### src/rtl/led_arbiter.sv
// led_arbiter: three requesters share one 8-LED bank.
// While no one owns the bank it shows a slice of a free-running heartbeat
// counter. An owner keeps the bank for at least HOLD_CYCLES cycles. One
// all-dark-grant GAP cycle separates any two ownerships.
// Optional feature: define LED_ARB_RR_EN for round-robin arbitration.
// With it undefined, arbitration is fixed priority (req[0] highest).
// led is active-low: 0 = lit.
module led_arbiter #(
    parameter int HOLD_CYCLES = 1024,
    parameter int HB_BIT      = 23
) (
    input  logic       clk,
    input  logic       reset_n,
    input  logic [2:0] req,
    input  logic [7:0] data0,
    input  logic [7:0] data1,
    input  logic [7:0] data2,
    output logic [2:0] grant,
    output logic [7:0] led,
    output logic       busy
);

    localparam logic [15:0] HOLD = 16'(HOLD_CYCLES);

    typedef enum logic [1:0] {
        S_IDLE = 2'd0,
        S_OWN  = 2'd1,
        S_GAP  = 2'd2
    } state_t;

    state_t      state_q, state_d;
    logic [31:0] hb_q, hb_d;
    logic [15:0] hold_q, hold_d;
    logic [1:0]  owner_q, owner_d;
    logic [2:0]  grant_q, grant_d;
    logic [7:0]  led_q, led_d;
    logic        busy_q, busy_d;

`ifdef LED_ARB_RR_EN
    logic [1:0]  last_owner_q, last_owner_d;
`endif

    logic [1:0]  win;
    logic        any_req;
    logic [7:0]  owner_data;
    logic [15:0] hold_inc;
    logic        expired;
    logic        owner_req;
    logic        other_req;

    // Only an 8-bit slice of the heartbeat reaches the LEDs.
    logic        unused_hb;
    assign unused_hb = ^hb_q;

    assign any_req = |req;

    // Pick the next owner from the current request vector.
    always_comb begin
        win = 2'd2;
`ifdef LED_ARB_RR_EN
        // Search upward from the requester after the previous owner.
        case (last_owner_q)
            2'd0: begin
                if (req[1])      win = 2'd1;
                else if (req[2]) win = 2'd2;
                else             win = 2'd0;
            end
            2'd1: begin
                if (req[2])      win = 2'd2;
                else if (req[0]) win = 2'd0;
                else             win = 2'd1;
            end
            default: begin
                if (req[0])      win = 2'd0;
                else if (req[1]) win = 2'd1;
                else             win = 2'd2;
            end
        endcase
`else
        if (req[0])      win = 2'd0;
        else if (req[1]) win = 2'd1;
        else             win = 2'd2;
`endif
    end

    // Owner-side views: its LED pattern, its request, and competing requests.
    always_comb begin
        owner_data = data2;
        case (owner_q)
            2'd0:    owner_data = data0;
            2'd1:    owner_data = data1;
            default: owner_data = data2;
        endcase
        // grant_q is one-hot on the owner throughout OWN.
        owner_req = |(req & grant_q);
        other_req = |(req & ~grant_q);
        // hold_q counts completed OWN cycles; the grant may end once the
        // current cycle brings it to HOLD, giving HOLD_CYCLES OWN cycles.
        hold_inc  = (hold_q == HOLD) ? hold_q : hold_q + 16'd1;
        expired   = (hold_inc == HOLD);
    end

    // Next-state and registered-output logic.
    always_comb begin
        state_d = state_q;
        hb_d    = hb_q + 32'd1;
        hold_d  = hold_q;
        owner_d = owner_q;
        grant_d = grant_q;
        led_d   = led_q;
`ifdef LED_ARB_RR_EN
        last_owner_d = last_owner_q;
`endif
        case (state_q)
            S_IDLE: begin
                grant_d = 3'b000;
                led_d   = ~hb_q[HB_BIT +: 8];
                if (any_req) begin
                    state_d = S_OWN;
                    owner_d = win;
                    grant_d = 3'b001 << win;
                    hold_d  = 16'd0;
`ifdef LED_ARB_RR_EN
                    last_owner_d = win;
`endif
                end
            end
            S_OWN: begin
                led_d  = ~owner_data;
                hold_d = hold_inc;
                // No preemption and no early release before the hold expires.
                if (expired && (!owner_req || other_req)) begin
                    state_d = S_GAP;
                    grant_d = 3'b000;
                end
            end
            S_GAP: begin
                // LEDs freeze for the single dark-grant cycle.
                grant_d = 3'b000;
                if (any_req) begin
                    state_d = S_OWN;
                    owner_d = win;
                    grant_d = 3'b001 << win;
                    hold_d  = 16'd0;
`ifdef LED_ARB_RR_EN
                    last_owner_d = win;
`endif
                end else begin
                    state_d = S_IDLE;
                end
            end
            default: begin
                state_d = S_IDLE;
                grant_d = 3'b000;
            end
        endcase
        busy_d = (state_d != S_IDLE);
    end

    // State and output registers with synchronous active-low reset.
    always_ff @(posedge clk) begin
        if (!reset_n) begin
            state_q <= S_IDLE;
            hb_q    <= 32'd0;
            hold_q  <= 16'd0;
            owner_q <= 2'd2;
            grant_q <= 3'b000;
            led_q   <= 8'hFF;
            busy_q  <= 1'b0;
`ifdef LED_ARB_RR_EN
            last_owner_q <= 2'd2;
`endif
        end else begin
            state_q <= state_d;
            hb_q    <= hb_d;
            hold_q  <= hold_d;
            owner_q <= owner_d;
            grant_q <= grant_d;
            led_q   <= led_d;
            busy_q  <= busy_d;
`ifdef LED_ARB_RR_EN
            last_owner_q <= last_owner_d;
`endif
        end
    end

    assign grant = grant_q;
    assign led   = led_q;
    assign busy  = busy_q;

endmodule

### config.mk
export PLATFORM = ihp-sg13g2
export DESIGN_NAME = led_arbiter
export DESIGN_NICKNAME = d
export VERILOG_FILES = /design/src/rtl/led_arbiter.sv
export SDC_FILE = /design/constraint.sdc
export NUM_CORES = 1
export LEC_CHECK = 0
export BUFFER_PORTS_ARGS = -buffer_cell sg13g2_buf_4
export CAP_MARGIN = 20
export CORE_MARGIN = 20
export CORE_UTILIZATION = 54
export CTS_BUF_LIST = sg13g2_buf_8
export DETAILED_ROUTE_END_ITERATION = 10
export GPL_TIMING_DRIVEN = 0
export HOLD_SLACK_MARGIN = 0.12
export PLACE_DENSITY = 0.79
export REMOVE_ABC_BUFFERS = 1
export SLEW_MARGIN = 25
export SYNTH_ARGS = -nofsm -noshare
export SYNTH_HDL_FRONTEND = slang
export SYNTH_SLANG_ARGS = --single-unit
### constraint.sdc
create_clock -name clk -period 1.4 [get_ports clk]
set_input_delay 0.07 -clock clk [delete_from_list [all_inputs] [get_ports clk]]
set_output_delay 0.07 -clock clk [all_outputs]
set_load 0.1 [all_outputs]
==> impl_results.md, run 1 <==
- Count of final max-slew check failures: 0
- Register bit total from synthesis: 63
- Avg Inst Size Synth: 16.54 µm²
- I/O Buffers: 40
- Synthesis-to-layout area growth: 26.60%
- CTS tree: done
- Largest family of logic cells by synthesized area: simple AND/OR/NAND/NOR gates
- Post-synthesis sequential area ratio: 50.45%
- Comb pwr share: 9.9%
- Die W: 146.4 µm
- Clock Power Share: 32.1%
- Final hold violations: 0
- Antenna violations before repair: 0
- Max Clock Freq: 0.7564 GHz
- Worst Path Max Fanout: 8
- Leak pwr: 0.2377 µW
- Fill count: 497
- Mux contribution to synthesized area: 5.042%
- Crit share post-route: 94.44%
- TritonCTS buffer count: 17
- Worst r2r dst: grant[1]
- Drt first pass iters: 4
- Die area: 0.02144 mm²
- PwrDens: 554.4 mW/mm²
- # IOs: 41
- Initial drt markers: 165
- GPL Wtd Cong: 0.5425
- Clock buffer depth: 2
- Simple-Gate Fraction of Synth Area: 24.88%
- Diodes inserted: 0
- Number of global-route vias before repair: 2950
- Sw Share: 18.06%
- R2r setup slk: 0.08 ns
- Synth cell types: 28
- Initial core utilization: 56.51%
- Grt ovf: 0
- Syn Inst Count: 370
- ANT nets after route: 0
- Via count: 2884
- P_sw: 775.6 µW
- Worst setup EP type: flip-flop
- Compound-gate portion of the synthesized area: 9.484%
- Worst Setup SP: state_q[0]
- All-Layer GR Usage: 7.179%
- Later-pin clock latency in the skew report: 0.23 ns
- H-tree depth: 4
- Post-Syn Area: 0.006118 mm²
- R2R Path Start: state_q[0]
- Post-route DRC: 0
- Largest net degree at the start of global routing: 17
- Share of layout cells above drive strength 1: 13.86%
- XOR/XNOR share of the synthesized area: 6.881%
- Sequential power share: 58.0%
- WL final: 10840 µm
- Hold_ws: 0.1788 ns
- CTS clk-pin slew, worst paths: 0.03 ns
- RSZ-0062 raised after global routing: false
- Floorplan row count: 27
- Critical Path Start Type: flip-flop
- Failing checks: max-fanout violations
- Final setup vio count: 0
- YS warnings: 1
- Kind of critical path: reg2reg
- Final core occ: 71.54%
- Vias per inst: 5.711
- HPWL after detailed placement: 8106 µm
- Root Driver: buf_8
- Total power: 4294 µW
- # Max-Cap Violations: 0
- Core ar.: 0.01083 mm²
- Critical Path Sink: grant[1]
- Register-to-Register Path Depth: 8
- Die H: 146.4 µm
- Nets: 535
- Crit path time final: 1.322 ns
- Pins over their fanout limit: 1
- Hold Crit Class: in2reg
- DR WL/cell: 21.46 µm
- Clock skew: 0.006008 ns
- Crit path DAT: 1.43 ns
- CTS sink count: 63
- Status: finished, violations left
- Int Power: 3518 µW
- Relative slew slack: 87.94%
- Max IR drop VDD: 4.589 mV
- TAP cells: 0
- First-pass GRT wire length: 17660 µm
- Least-Margin Pin Slew: 0.3024 ns
- Req. time, crit path: 1.51 ns
state kept, by name, summed over array words and instances (netlist names):
name,cells
grant,3
state_q,2
led,8
hold_q,16
hb_q,31
busy,1
owner_q,2
cell families (layout without fill, tap and decap cells):
group | count (synthesis) | in the layout
multiplexers | 17 | 17
buffers and inverters | 29 | 102
AND/OR/NAND/NOR | 172 | 172
XOR/XNOR | 29 | 29
flip-flops | 63 | 63
other | 1 | 63
AO/OA/AOI/OAI | 59 | 59
area by class of cell:
class                           instances  area, µm²  share of cell area, %
Clock buffer                           17      401.0                  5.177
Inverter                               11      59.88                 0.7730
Sequential cell                        63       3086                  39.85
Tie cell                               63      457.2                  5.903
Multi-Input combinational cell        277       2845                  36.73
Timing Repair Buffer                   73      890.9                  11.50
Clock inverter                          1      5.443                0.07027
critical path, cell delays in order (launching register included):
cell and delay, ns:
dfrbpq_1 0.21, buf_4 0.14, inv_1 0.05, buf_2 0.13, nor2_1 0.11, buf_2 0.15
nand2_1 0.13, a21oi_2 0.14, a21o_1 0.13
worst min-delay path by stage:
| stage | cells past startpoint | startpoint | end | slack [ns] |
|---|---|---|---|---|
| floorplan | 1 | reset_n | led[0] | 0.13 |
| global placement | 2 | hb_q[30] | hb_q[30] | 0.30 |
| detailed placement | 1 | hb_q[0] | hb_q[0] | 0.31 |
| CTS | 3 | reset_n | led[6] | 0.18 |
| global route | 3 | reset_n | led[6] | 0.18 |
| finish | 3 | reset_n | led[7] | 0.18 |
metrics by stage:
stage	cell area [µm²]	std cells	setup slack, ns	TNS, ns
global route	7746	505	0.001141	0
finish	7746	505	0.07791	0
CTS	7718	505	0.001421	0
detailed placement	7212	481	-0.1961	-1.844
floorplan	6436	414	-0.1256	-0.3255
global placement	7016	454	-0.4900	-6.706
layout by cell type (no fill, tap or decap), drive strengths merged:
master / netlist / final
or3: 5 / 5
nand2: 35 / 35
a21oi: 26 / 26
nand4: 18 / 18
a221oi: 1 / 1
a22oi: 10 / 10
and2: 11 / 11
buf: 18 / 86
nor3: 12 / 12
a21o: 6 / 6
nor2: 49 / 49
nor4: 5 / 5
mux2: 17 / 17
tiehi: 1 / 63
or2: 2 / 2
inv: 11 / 12
nand3b: 1 / 1
xor2: 20 / 20
xnor2: 9 / 9
dfrbpq: 63 / 63
o21ai: 16 / 16
dlygate4sd3: 0 / 4
nand3: 16 / 16
and4: 6 / 6
and3: 3 / 3
nand2b: 4 / 4
nor2b: 5 / 5
Yosys cell counts (all sizes together):
cell     n  area share, %
inv     11           0.98
xnor2    9            2.1
a221oi   1           0.24
nand2   35            4.2
a21o     6            1.2
nand4   18            3.2
nand2b   4           0.59
dfrbpq  63             50
nand3b   1           0.21
nor4     5           0.89
or3      5            1.0
a22oi   10            1.8
and3     3           0.62
nor2    49            5.8
and2    11            1.6
nand3   16            2.4
a21oi   26            3.9
nor3    12            1.9
xor2    20            4.7
buf     18            2.2
or2      2           0.30
tiehi    1           0.12
and4     6            1.4
nor2b    5           0.74
o21ai   16            2.4
mux2    17            5.0
layer usage:
metal | GRT usage [%] | up-vias | wire length [µm]
Metal3 | 10.62 | 61 | 4630
Metal4 | 0 | 0 | 285
Metal2 | 19.16 | 1273 | 5921
Metal1 | - | 1550 | -
Metal5 | 0 | - | 0
power groups by stage:
| stage | clock [µW] | sequential, µW | combinational (µW) |
|---|---|---|---|
| floorplan | 0 | 2600 | 159 |
| CTS | 1400 | 2490 | 418 |
| finish | 1380 | 2490 | 426 |
| global placement | 0 | 2530 | 356 |
| detailed placement | 0 | 2510 | 404 |
| global route | 1470 | 2490 | 458 |
repair_timing:
item                       4_1_cts  5_1_grt
setup endpoints to repair       21       16
hold buffers                     4        0
gates resized for setup          5        8
pin swaps                        1        0
setup buffers                    2        0
hold endpoints to repair         7        0
No activity file was read; power rests on OpenSTA's default activity.
==> run 2, diff against run 1 <==
--- a/config.mk
+++ b/config.mk
@@ -5,10 +5,11 @@
 export SDC_FILE = /design/constraint.sdc
 export NUM_CORES = 1
 export LEC_CHECK = 0
+export ABC_AREA = 1
 export BUFFER_PORTS_ARGS = -buffer_cell sg13g2_buf_4
 export CAP_MARGIN = 20
 export CORE_MARGIN = 20
-export CORE_UTILIZATION = 54
+export CORE_UTILIZATION = 53
 export CTS_BUF_LIST = sg13g2_buf_8
 export DETAILED_ROUTE_END_ITERATION = 10
 export GPL_TIMING_DRIVEN = 0
==> impl_results.md, run 2 <==
- Clock buffer depth: 2
- TAP cells: 0
- Least-Margin Pin Slew: 0.3796 ns
- Critical Path Start Type: flip-flop
- ANT nets after route: 0
- Synthesis-to-layout area growth: 43.91%
- Hold Crit Class: in2reg
- Post-route DRC: 0
- TritonCTS buffer count: 17
- Crit share post-route: 152.6%
- Share of layout cells above drive strength 1: 28.45%
- Register-to-Register Path Depth: 17
- RSZ-0062 raised after global routing: true
- Vias per inst: 5.520
- # IOs: 41
- Relative slew slack: 84.86%
- Top cells by count, synth: 63 x dfrbpq_1, 63 x inv_1, 58 x nand2_1, 55 x nor2_1, 35 x nor3_1
- PwrDens: 501.7 mW/mm²
- Root Driver: buf_8
- Commonest non-fill, non-tap cell in the layout: buf_1
- Leak pwr: 0.2054 µW
- Final core occ: 78.90%
- Nets: 638
- I/O Buffers: 40
- H-tree depth: 4
- Crit path time final: 2.137 ns
- Largest family of logic cells by synthesized area: simple AND/OR/NAND/NOR gates
- Area leader, netlist: dfrbpq_1
- Final setup vio count: 28
- Avg Inst Size Synth: 14.64 µm²
- Largest net degree at the start of global routing: 17
- Post-synth top flop: dfrbpq_1
- Initial core utilization: 54.83%
- Top cell type's share of synthesized area: 52.71%
- Largest reg by FF count: hb_q
- Synth cell types: 25
- Ranking of synthesized cells by area: dfrbpq_1 53%, nand2_1 7.2%, nor2_1 6.8%
- DR WL/cell: 21.58 µm
- Worst setup EP type: flip-flop
- Crit path DAT: 2.23 ns
- Register bit total from synthesis: 63
- Final hold violations: 0
- Post-Syn Area: 0.005855 mm²
- Req. time, crit path: 1.50 ns
- Post-synthesis sequential area ratio: 52.71%
- # Max-Cap Violations: 0
- Die H: 145.1 µm
- Max FFs per register: 31
- CTS sink count: 63
- YS warnings: 1
- Fin area: 0.008426 mm²
- Most frequent cells in the layout: 71 x buf_1, 63 x tiehi, 57 x dfrbpq_1, 48 x inv_1
- Dpl ws: -1.074 ns
- CTS clk-pin slew, worst paths: 0.03 ns
- Grt ovf: 0
- Antenna violations before repair: 0
- Fin worst setup slack: -0.7367 ns
- HPWL after detailed placement: 7903 µm
- Drt first pass iters: 5
- Diodes inserted: 0
- Count of final max-slew check failures: 0
- Total power: 4227 µW
- Compound-gate portion of the synthesized area: 9.416%
- Max Clock Freq: 0.4680 GHz
- Worst Path Max Fanout: 2
- All-Layer GR Usage: 9.143%
- Hold-critical path depth: 6
- Number of global-route vias before repair: 3402
- Max IR drop VDD: 11.08 mV
- Mux contribution to synthesized area: 0%
- Initial drt markers: 240
- Simple-Gate Fraction of Synth Area: 27.86%
- Placed Area: 0.006958 mm²
- Syn Inst Count: 400
- Pins over their fanout limit: 1
- Later-pin clock latency in the skew report: 0.23 ns
- Floorplan row count: 27
- Via count: 3356
- Failing checks: max-fanout violations, negative setup slack
- WL final: 13120 µm
- Status: finished, violations left
- XOR/XNOR share of the synthesized area: 2.231%
- Core ar.: 0.01068 mm²
- First-pass GRT wire length: 21780 µm
- CTS tree: done
- Clock skew: 0.005310 ns
- Die W: 145.1 µm
- GPL Wtd Cong: 0.5426
- Kind of critical path: reg2reg
- Die area: 0.02106 mm²
==> run 2: worst paths after layout <==
| kind | slack, ns | end | startpoint |
|---|---|---|---|
| min | 0.21 | led[5] | data0[5] |
| max | -0.74 | hb_q[26] | hb_q[2] |
| max reg2reg | -0.74 | hb_q[26] | hb_q[2] |
| min reg2reg | 0.29 | led[5] | led[5] |
==> run 2: kinds of logic after synthesis <==
| family | count (synthesis) |
|---|---|
| DFF | 63 |
| buffers and inverters | 76 |
| xor gates and xnor gates | 9 |
| other | 1 |
| AOI/OAI and AO/OA | 57 |
| and+or+nand+nor | 194 |
==> run 2: through the flow <==
step	setup TNS, ns	hold slack (ns)	cells
6_report	-11.84	0.2080	608
4_1_cts	-13.25	0.1870	633
3_3_place_gp	-30.56	0.2305	490
3_5_place_dp	-17.39	0.2340	512
2_1_floorplan	-10.60	0.1547	450
5_1_grt	-15.22	0.2099	608
==> run 2: area by class of cell <==
| class | instances | area (µm²) |
|---|---|---|
| Inverter | 64 | 393.7 |
| Timing Repair Buffer | 140 | 1481 |
| Tie cell | 63 | 457.2 |
| Fill cell | 419 | 2253 |
| Clock buffer | 17 | 401.0 |
| Multi-Input combinational cell | 260 | 2591 |
| Clock inverter | 1 | 5.443 |
| Sequential cell | 63 | 3097 |
==> run 2: what timing repair did <==
item,CTS,global route
cloned,0,0
setup buffers,106,56
hold endpoints to repair,7,0
hold buffers,5,0
gates resized for setup,72,44
pin swaps,40,44
setup endpoints to repair,38,44
==> run 2: routing by layer <==
| metal | wire, µm | GRT usage [%] | vias up |
|---|---|---|---|
| Metal5 | 5 | 0 | - |
| Metal2 | 7654 | 27.07 | 1497 |
| Metal4 | 889 | 0.4810 | 2 |
| Metal1 | - | - | 1700 |
| Metal3 | 4569 | 11.14 | 157 |
==> run 2: worst max-delay path: stages, from the launching register on <==
cell	delay, ns
dfrbpq_2	0.21
inv_8	0.03
nor3_2	0.10
nand4_1	0.14
buf_1	0.11
nor3_2	0.10
nand4_1	0.18
nor3_2	0.13
nand4_1	0.15
nor3_2	0.14
nand4_1	0.14
buf_4	0.12
buf_8	0.07
buf_1	0.08
buf_8	0.08
nor2_2	0.07
nor2_1	0.06
nor3_2	0.09
==> run 2: where the power goes <==
group / switching [µW] / internal (µW) / total (µW)
clock: 504 / 883 / 1390
combinational: 231 / 129 / 360
sequential: 18.3 / 2460 / 2480
total: 754 / 3470 / 4230
==> run 3, diff against run 2 <==
--- a/config.mk
+++ b/config.mk
@@ -8,13 +8,13 @@
 export ABC_AREA = 1
 export BUFFER_PORTS_ARGS = -buffer_cell sg13g2_buf_4
 export CAP_MARGIN = 20
-export CORE_MARGIN = 20
-export CORE_UTILIZATION = 53
-export CTS_BUF_LIST = sg13g2_buf_8
+export CORE_ASPECT_RATIO = 1.5
+export CORE_UTILIZATION = 52
+export CTS_BUF_LIST = sg13g2_buf_16
 export DETAILED_ROUTE_END_ITERATION = 10
 export GPL_TIMING_DRIVEN = 0
 export HOLD_SLACK_MARGIN = 0.12
-export PLACE_DENSITY = 0.79
+export PLACE_DENSITY = 0.77
 export REMOVE_ABC_BUFFERS = 1
 export SLEW_MARGIN = 25
 export SYNTH_ARGS = -nofsm -noshare
==> impl_results.md, run 3 (synthesis results as in run 2) <==
- Worst r2r dst: hb_q[30]
- Worst Path Max Fanout: 3
- Die H: 165.0 µm
- Fin worst setup slack: -0.7858 ns
- WL final: 13680 µm
- Clock skew: 0.01371 ns
- Count of final max-slew check failures: 0
- GPL Wtd Cong: 0.4355
- Final hold violations: 0
- Share of layout cells above drive strength 1: 29.01%
- Req. time, crit path: 1.50 ns
- Commonest non-fill, non-tap cell in the layout: buf_1
- Initial core utilization: 53.02%
- Later-pin clock latency in the skew report: 0.22 ns
- Initial drt markers: 172
- CTS clk-pin slew, worst paths: 0.02 ns
- TAP cells: 0
- Status: finished, violations left
- Fin area: 0.008960 mm²
- Hold-critical path depth: 6
- Max Clock Freq: 0.4575 GHz
- CTS tree: done
- DR WL/cell: 21.92 µm
- Most frequent cells in the layout: 82 x buf_1, 63 x tiehi, 56 x dfrbpq_1, 46 x nand2_1, 45 x inv_1
- HPWL after detailed placement: 7733 µm
- First-pass GRT wire length: 20780 µm
- Final setup vio count: 34
- RSZ-0062 raised after global routing: true
- CTS sink count: 63
- GRT Max-Usage Layer: Metal2
- Register-to-Register Path Depth: 16
- Crit path DAT: 2.28 ns
- # IOs: 41
- I/O Buffers: 40
- Antenna violations before repair: 0
- Failing checks: max-fanout violations, negative setup slack
- TritonCTS buffer count: 17
- Via count: 3461
- PwrDens: 583.3 mW/mm²
- Placed Area: 0.006958 mm²
- Least-Margin Pin Slew: 0.3911 ns
- Core ar.: 0.01104 mm²
- Clock buffer depth: 2
- Drt first pass iters: 4
- Grt ovf: 0
- Leak pwr: 0.2182 µW
- H-tree depth: 4
- Post-route DRC: 0
- Max IR drop VDD: 6.511 mV
- Root Driver: buf_16
- Metal3 usage: 10.61%
- ANT nets after route: 0
- Largest net degree at the start of global routing: 17
- Number of global-route vias before repair: 3277
- Vias per inst: 5.546
- Hold Crit Class: in2reg
- Floorplan row count: 34
- Max FFs per register: 31
- GR Layer Usage Metal2: 28.04%
- Largest reg by FF count: hb_q
- Fill count: 363
- Total power: 5226 µW
- # Max-Cap Violations: 0
- Relative slew slack: 84.40%
- Diodes inserted: 0
- All-Layer GR Usage: 9.350%
- Hold Path End: led[3]
- Worst setup EP type: flip-flop
- R2R Path Start: hb_q[0]
- Pins over their fanout limit: 1
- Synthesis-to-layout area growth: 53.02%
- Hold Path Origin: data0[3]
- Die W: 121.6 µm
- Crit share post-route: 156.1%
- Nets: 654
- Kind of critical path: reg2reg
- R2r setup slk: -0.79 ns
- Crit path time final: 2.186 ns
- Die area: 0.02007 mm²
- GR Util Metal4: 0.7667%
- Critical Path Start Type: flip-flop
[run 3: metal layers]
metal   wire length, µm  share of wire [%]
Metal3             4446                 32
Metal5                0                  0
Metal4             1129                8.3
Metal2             8106                 59
[run 3: layout make-up]
class / instances / area, µm² / area share, %
Tie cell: 63 / 457.2 / 5.103
Clock buffer: 17 / 771.1 / 8.607
Clock inverter: 1 / 5.443 / 0.06075
Sequential cell: 63 / 3099 / 34.59
Inverter: 64 / 413.7 / 4.617
Multi-Input combinational cell: 260 / 2591 / 28.92
Timing Repair Buffer: 156 / 1622 / 18.10
[run 3: worst max-delay path, stage by stage, from the launching register on]
cell	delay, ns
dfrbpq_2	0.19
nand2_2	0.06
nor3_2	0.09
nand4_1	0.12
buf_2	0.12
nor3_2	0.10
nand4_1	0.19
nor3_2	0.15
nand4_1	0.12
buf_2	0.11
nor3_2	0.10
nand4_1	0.12
buf_2	0.12
nor3_2	0.14
nand3_1	0.18
nand2b_2	0.05
nor2b_2	0.10
[run 3: worst max path at each step]
stage	slack [ns]	cells past startpoint	start	to
floorplan	-0.63	13	hb_q[2]	hb_q[30]
global placement	-0.94	13	hb_q[2]	hb_q[30]
global route	-1.02	16	hb_q[0]	hb_q[30]
detailed placement	-0.97	14	hb_q[2]	hb_q[29]
finish	-0.79	16	hb_q[0]	hb_q[30]
CTS	-0.68	15	hb_q[1]	hb_q[30]
[run 3: through the flow]
stage                     utilization, %  setup TNS [ns]  instances  setup slack [ns]  hold WS (ns)
final                              81.14          -14.35        624           -0.7858        0.2163
after global routing               81.14          -20.28        624            -1.024        0.1983
after CTS                          78.57          -13.33        622           -0.6796        0.2000
after detailed placement           63.01          -20.39        512           -0.9731        0.2334
after global placement             61.57          -32.01        490           -0.9397        0.2332
after floorplan                        -          -10.60        450           -0.6314        0.1547
[run 3: timing repair]
item / in CTS / in global routing
cloned: 0 / 0
hold endpoints to repair: 7 / 0
setup buffers: 93 / 80
pin swaps: 30 / 45
gates resized for setup: 64 / 59
hold buffers: 6 / 0
setup endpoints to repair: 40 / 44
[run 3: where the power goes]
part	internal, µW	switching [µW]	total, µW
clock	1750	634	2380
combinational	131	232	363
sequential	2460	16.8	2480
total	4340	883	5230
